<file path="src/rtl/lgn_host_link.sv">
// lgn_host_link: host-side initiator that streams in_vec out MSB byte first, then reassembles the response.
// Define LGN_HOST_TIMEOUT_EN to enable the receive watchdog (TIMEOUT_CYCLES).
module lgn_host_link #(
   parameter int INPUT_BITS     = 400,
   parameter int OUTPUT_BITS    = 50,
   parameter int BITS_PER_VALUE = 5,
   parameter int TIMEOUT_CYCLES = 1000000
) (
   input  logic                   clk,
   input  logic                   rst,
   input  logic                   start,
   input  logic [INPUT_BITS-1:0]  in_vec,
   output logic                   busy,
   output logic                   done,
   output logic [OUTPUT_BITS-1:0] out_vec,
   output logic                   err_format,
   output logic                   err_timeout,
   output logic [7:0]             tx_byte,
   output logic                   tx_dv,
   input  logic                   tx_active,
   input  logic                   tx_done,
   input  logic [7:0]             rx_byte,
   input  logic                   rx_dv
);
   localparam logic [15:0] TX_BYTES = 16'(INPUT_BITS / 8);
   localparam logic [15:0] RX_BYTES = 16'(OUTPUT_BITS / BITS_PER_VALUE);

   typedef enum logic [2:0] {IDLE, SEND, WAIT, RECV, FINISH} state_t;

   state_t                 state_q, state_d;
   logic [INPUT_BITS-1:0]  shift_q, shift_d;
   logic [OUTPUT_BITS-1:0] staging_q, staging_d, out_vec_d;
   logic [15:0]            tx_cnt_q, tx_cnt_d, rx_cnt_q, rx_cnt_d;
   logic [7:0]             tx_byte_d;
   logic                   busy_d, done_d, tx_dv_d, err_format_d, err_timeout_d;
   logic                   rx_take, rx_bad, to_expire;
   logic [OUTPUT_BITS-1:0] rx_payload;

   // Each byte enters at the top and shifts down, so byte k lands at slot k after the last byte.
   assign rx_payload = OUTPUT_BITS'(rx_byte[BITS_PER_VALUE-1:0]) << (OUTPUT_BITS - BITS_PER_VALUE);
   assign rx_bad     = (rx_byte >> BITS_PER_VALUE) != 8'd0;

`ifdef LGN_HOST_TIMEOUT_EN
   localparam int TO_W = $clog2(TIMEOUT_CYCLES + 1);
   logic [TO_W-1:0] to_cnt_q, to_cnt_d;

   always_comb begin
      to_cnt_d  = '0;
      to_expire = 1'b0;
      if (state_q == RECV && !rx_dv) begin
         if (to_cnt_q == TO_W'(TIMEOUT_CYCLES - 1)) to_expire = 1'b1;
         else                                       to_cnt_d  = to_cnt_q + TO_W'(1);
      end
   end

   always_ff @(posedge clk or posedge rst) begin
      if (rst) to_cnt_q <= '0;
      else     to_cnt_q <= to_cnt_d;
   end
`else
   assign to_expire = 1'b0;
`endif

   always_comb begin
      // NOTE: every target gets a default first, so no path through the case can infer a latch.
      state_d       = state_q;
      shift_d       = shift_q;
      staging_d     = staging_q;
      out_vec_d     = out_vec;
      tx_cnt_d      = tx_cnt_q;
      rx_cnt_d      = rx_cnt_q;
      tx_byte_d     = tx_byte;
      busy_d        = busy;
      done_d        = 1'b0;
      tx_dv_d       = 1'b0;
      err_format_d  = err_format;
      err_timeout_d = err_timeout;
      rx_take       = 1'b0;

      case (state_q)
         IDLE: if (start) begin
            shift_d       = in_vec;
            tx_cnt_d      = '0;
            rx_cnt_d      = '0;
            err_format_d  = 1'b0;
            err_timeout_d = 1'b0;
            busy_d        = 1'b1;
            state_d       = SEND;
         end
         SEND: if (!tx_active) begin
            tx_byte_d = shift_q[INPUT_BITS-1 -: 8];
            tx_dv_d   = 1'b1;
            state_d   = WAIT;
         end
         WAIT: if (tx_done) begin
            shift_d  = shift_q << 8;
            tx_cnt_d = tx_cnt_q + 16'd1;
            if (tx_cnt_d == TX_BYTES) begin
               state_d = RECV;
               rx_take = rx_dv;   // a byte arriving on the switch-over cycle is byte 0
            end else begin
               state_d = SEND;
            end
         end
         RECV:    rx_take = rx_dv;
         FINISH:  state_d = IDLE;
         default: state_d = IDLE;
      endcase

      if (rx_take) begin
         staging_d    = (staging_q >> BITS_PER_VALUE) | rx_payload;
         rx_cnt_d     = rx_cnt_q + 16'd1;
         err_format_d = err_format | rx_bad;
         if (rx_cnt_d == RX_BYTES) begin
            if (!err_format_d) out_vec_d = staging_d;
            done_d  = 1'b1;
            busy_d  = 1'b0;
            state_d = FINISH;
         end
      end

      if (to_expire) begin
         err_timeout_d = 1'b1;
         done_d        = 1'b1;
         busy_d        = 1'b0;
         state_d       = IDLE;
      end
   end

   // NOTE: state is updated with non-blocking assignments so all registers see pre-edge values.
   always_ff @(posedge clk or posedge rst) begin
      if (rst) begin
         state_q     <= IDLE;
         shift_q     <= '0;
         staging_q   <= '0;
         out_vec     <= '0;
         tx_cnt_q    <= '0;
         rx_cnt_q    <= '0;
         tx_byte     <= '0;
         busy        <= 1'b0;
         done        <= 1'b0;
         tx_dv       <= 1'b0;
         err_format  <= 1'b0;
         err_timeout <= 1'b0;
      end else begin
         state_q     <= state_d;
         shift_q     <= shift_d;
         staging_q   <= staging_d;
         out_vec     <= out_vec_d;
         tx_cnt_q    <= tx_cnt_d;
         rx_cnt_q    <= rx_cnt_d;
         tx_byte     <= tx_byte_d;
         busy        <= busy_d;
         done        <= done_d;
         tx_dv       <= tx_dv_d;
         err_format  <= err_format_d;
         err_timeout <= err_timeout_d;
      end
   end
endmodule

</file>
<file path="config.mk">
export PLATFORM = ihp-sg13g2
export DESIGN_NAME = lgn_host_link
export DESIGN_NICKNAME = d
export VERILOG_FILES = /design/src/rtl/lgn_host_link.sv
export SDC_FILE = /design/constraint.sdc
export NUM_CORES = 1
export LEC_CHECK = 0
export BUFFER_PORTS_ARGS = -buffer_cell sg13g2_buf_2
export CORE_MARGIN = 17
export CORE_UTILIZATION = 50
export DETAILED_ROUTE_END_ITERATION = 10
export GPL_TIMING_DRIVEN = 0
export HOLD_SLACK_MARGIN = 0.12
export PLACE_DENSITY_LB_ADDON = 0.15
export SETUP_SLACK_MARGIN = 0.5
export SYNTH_ARGS = -nofsm -noshare
export SYNTH_HDL_FRONTEND = slang
export SYNTH_SLANG_ARGS = --single-unit
export TNS_END_PERCENT = 100
</file>
<file path="constraint.sdc">
create_clock -name clk -period 13.7 [get_ports clk]
set_input_delay 1.37 -clock clk [delete_from_list [all_inputs] [get_ports clk]]
set_output_delay 1.37 -clock clk [all_outputs]
set_load 0.02 [all_outputs]
</file>
==> metrics <==
outcome finished with violations; violated checks fanout limit; initial core utilization 50.50%; most instantiated library cell after synthesis mux2_1; Clock Sinks 541; core region area 92030 um^2; library cells used by synthesis 33; final setup fails 0; post-CTS setup buffer count 0; Worst R2R Start tx_cnt_q[7]; ant diodes 0; Resized cells post-CTS 0; Netlist Area Pre-Place 46470 um^2; critical path, cell by cell buf_2, nand2_1, nor2_1, buf_4, buf_1, nand2b_1, or4_1, buf_8, a21oi_2, buf_4, buf_8, buf_1, mux2_1; max-slew violation count 0; Hold Path Sink shift_q[9]; period utilisation layout 21.61%; Worst path max stage delay 0.25 ns; Via Count 16698; total length of routed wires 98.27 mm; CTS Root Cell buf_16; FF-to-FF setup slack 11.46 ns; RSZ-0062 raised after global routing no; gr usage total 10.95%; Worst EP arrival 3.17 ns; Synth top area share 57.03%; critical path class in -> reg; skew final 0.01790 ns; WHS 0.2865 ns; PwrDens 113.1 nW/um^2; total iterations of the first detailed-routing run 5; WP data required 13.91 ns; Avg Inst Size Synth 25.30 um^2; clock buffer depth 3; post-route cell area 56660 um^2; Die Y 338.9 um; crit path from tx_done; Worst-Skew Late Latency 0.35 ns; Achievable Freq 0.3377 GHz; IO buf count 474; Hold Vio Cnt, Final 0; Worst slew margin 85.99%; CTS Buf Count 85; HPWL after DPL 77.91 mm; origin of the worst min-delay path shift_q[9]; Via density 6.395; ys flop type dfrbpq_1; routed len/inst 37.64 um; DRT iter0 DRCs 765; IO Count 477; Critical Path Fanout Max 8; Fill cells 4329; Routed Antenna Nets 0; layout cell share with drive strength beyond 1 23.40%; Peak VDD IR 1337 uV; slowest library cell on the worst path buf_1; Final #Nets 3014; startpoint types input port; placed inst area 52240 um^2; first-pass GRT wire length 143.9 mm; TritonCTS clock tree done; well tap count 0; worst min-delay path class reg -> reg; GRT Residual Overflow 0; clock slew at reported path FFs 0.02 ns; DRC Markers 0; worst reg2reg endpoint out_vec[49]; total of max-cap violations 0; FP Rows 80; H-tree Lvls 4; R2R cell count 12; Syn Nets 2251; area delta synth->final 21.93%; post-route minimum period 2.961 ns; LEAKAGE 2687 nW; critical path endpoint category flip-flop; max-fanout violation count 1; Synth area leaders dfrbpq_1 (57%), mux2_1 (34%), buf_1 (2.0%); Synth top cells by count mux2_1 (874), dfrbpq_1 (541), buf_1 (128); Hold Path Stages 2; die width 338.9 um; Least-Margin Pin Slew 0.3513 ns; Final TNS setup 0 ns; Yosys warnings 1; Die Area 114800 um^2; Seq cells post-synth 541; Syn Inst Count 1837; pin count of the biggest net entering global routing 17; dominant cell type by area after synthesis dfrbpq_1; Final Wtd Congestion 0.5844; vias in the first global route 18688; initial antenna violation count 0; post-synthesis sequential area ratio 57.03%; cts hold-fix bufs 0
-- area by class of cell --
type	count	area (um^2)	share of cell area, %
inverters	20	108.9	0.1921
plain buffers	162	1584	2.795
tie cells	1	7.258	0.01281
repair buffers	676	5766	10.18
flip-flops and latches	541	26500	46.77
clock buffers	98	4424	7.807
multi-input cells	1113	18270	32.24
-- worst max path at each step --
stage,end,slack (ns),depth (start not counted)
final,out_vec[49],10.74,13
after CTS,out_vec[49],10.79,13
after floorplan,busy,3.04,1
after global routing,out_vec[49],10.69,13
after global placement,out_vec[45],-0.69,2
after detailed placement,out_vec[4],10.38,13
-- cells in the final DEF, fill, tap and decap left out, drive strengths merged --
cell / synthesis / layout
and2: 16 / 16
mux2: 875 / 875
and4: 5 / 5
xnor2: 3 / 3
nand2b: 6 / 6
or4: 1 / 1
nor2: 13 / 13
a22oi: 25 / 25
or3: 12 / 12
a221oi: 2 / 2
tielo: 1 / 1
nand4: 7 / 7
a21oi: 18 / 18
o21ai: 29 / 29
nor4: 11 / 11
nand3b: 7 / 7
buf: 162 / 936
and3: 1 / 1
inv: 20 / 20
dfrbpq: 541 / 541
or2: 2 / 2
nand2: 29 / 29
nor3: 6 / 6
nor2b: 3 / 3
nand3: 22 / 22
a21o: 20 / 20
-- metal layers --
metal	vias to the layer above	track usage (%)	wire length, um
Metal4	2	0	1391
Metal5	-	0	9
Metal2	7889	26.60	52330
Metal1	8601	-	-
Metal3	206	18.04	44540
-- sequential cells by signal, indices dropped and copies added, names as in the netlist, 2 cells and up --
name       cells
shift_q      400
out_vec       50
staging_q     45
rx_cnt_q      16
tx_cnt_q      16
tx_byte        8
state_q        2
-- metrics by stage --
stage | setup WS (ns) | cells | utilization, % | power, mW
global route | 10.69 | 2611 | 61.57 | 6.659
detailed placement | 10.38 | 2513 | 56.77 | 4.900
CTS | 10.79 | 2611 | 61.57 | 6.437
finish | 10.74 | 2611 | 61.57 | 6.410
floorplan | 3.041 | 1837 | - | 4.563
global placement | -0.6884 | 2311 | 55.17 | 4.916
-- cells by family after synthesis --
family	synth area share [%]
multiplexers	34.17
buffers and inverters	3.643
AO/OA/AOI/OAI	2.145
flip-flops	57.03
XOR/XNOR	0.09370
other	0.01562
AND/OR/NAND/NOR	2.909
-- critical path, delay by kind of cell --
family / cells / cell delay (ns)
compound gates: 1 / 0.07
buf+inv: 7 / 0.94
mux: 1 / 0.23
simple gates: 4 / 0.56
-- report_power, final --
part | total [mW] | internal [mW] | switching [mW]
clock network | 1.52 | 1.03 | 0.490
logic | 1.57 | 0.987 | 0.584
registers | 3.31 | 3.08 | 0.238
total | 6.41 | 5.10 | 1.31
Power figures use the tool's default switching activity.
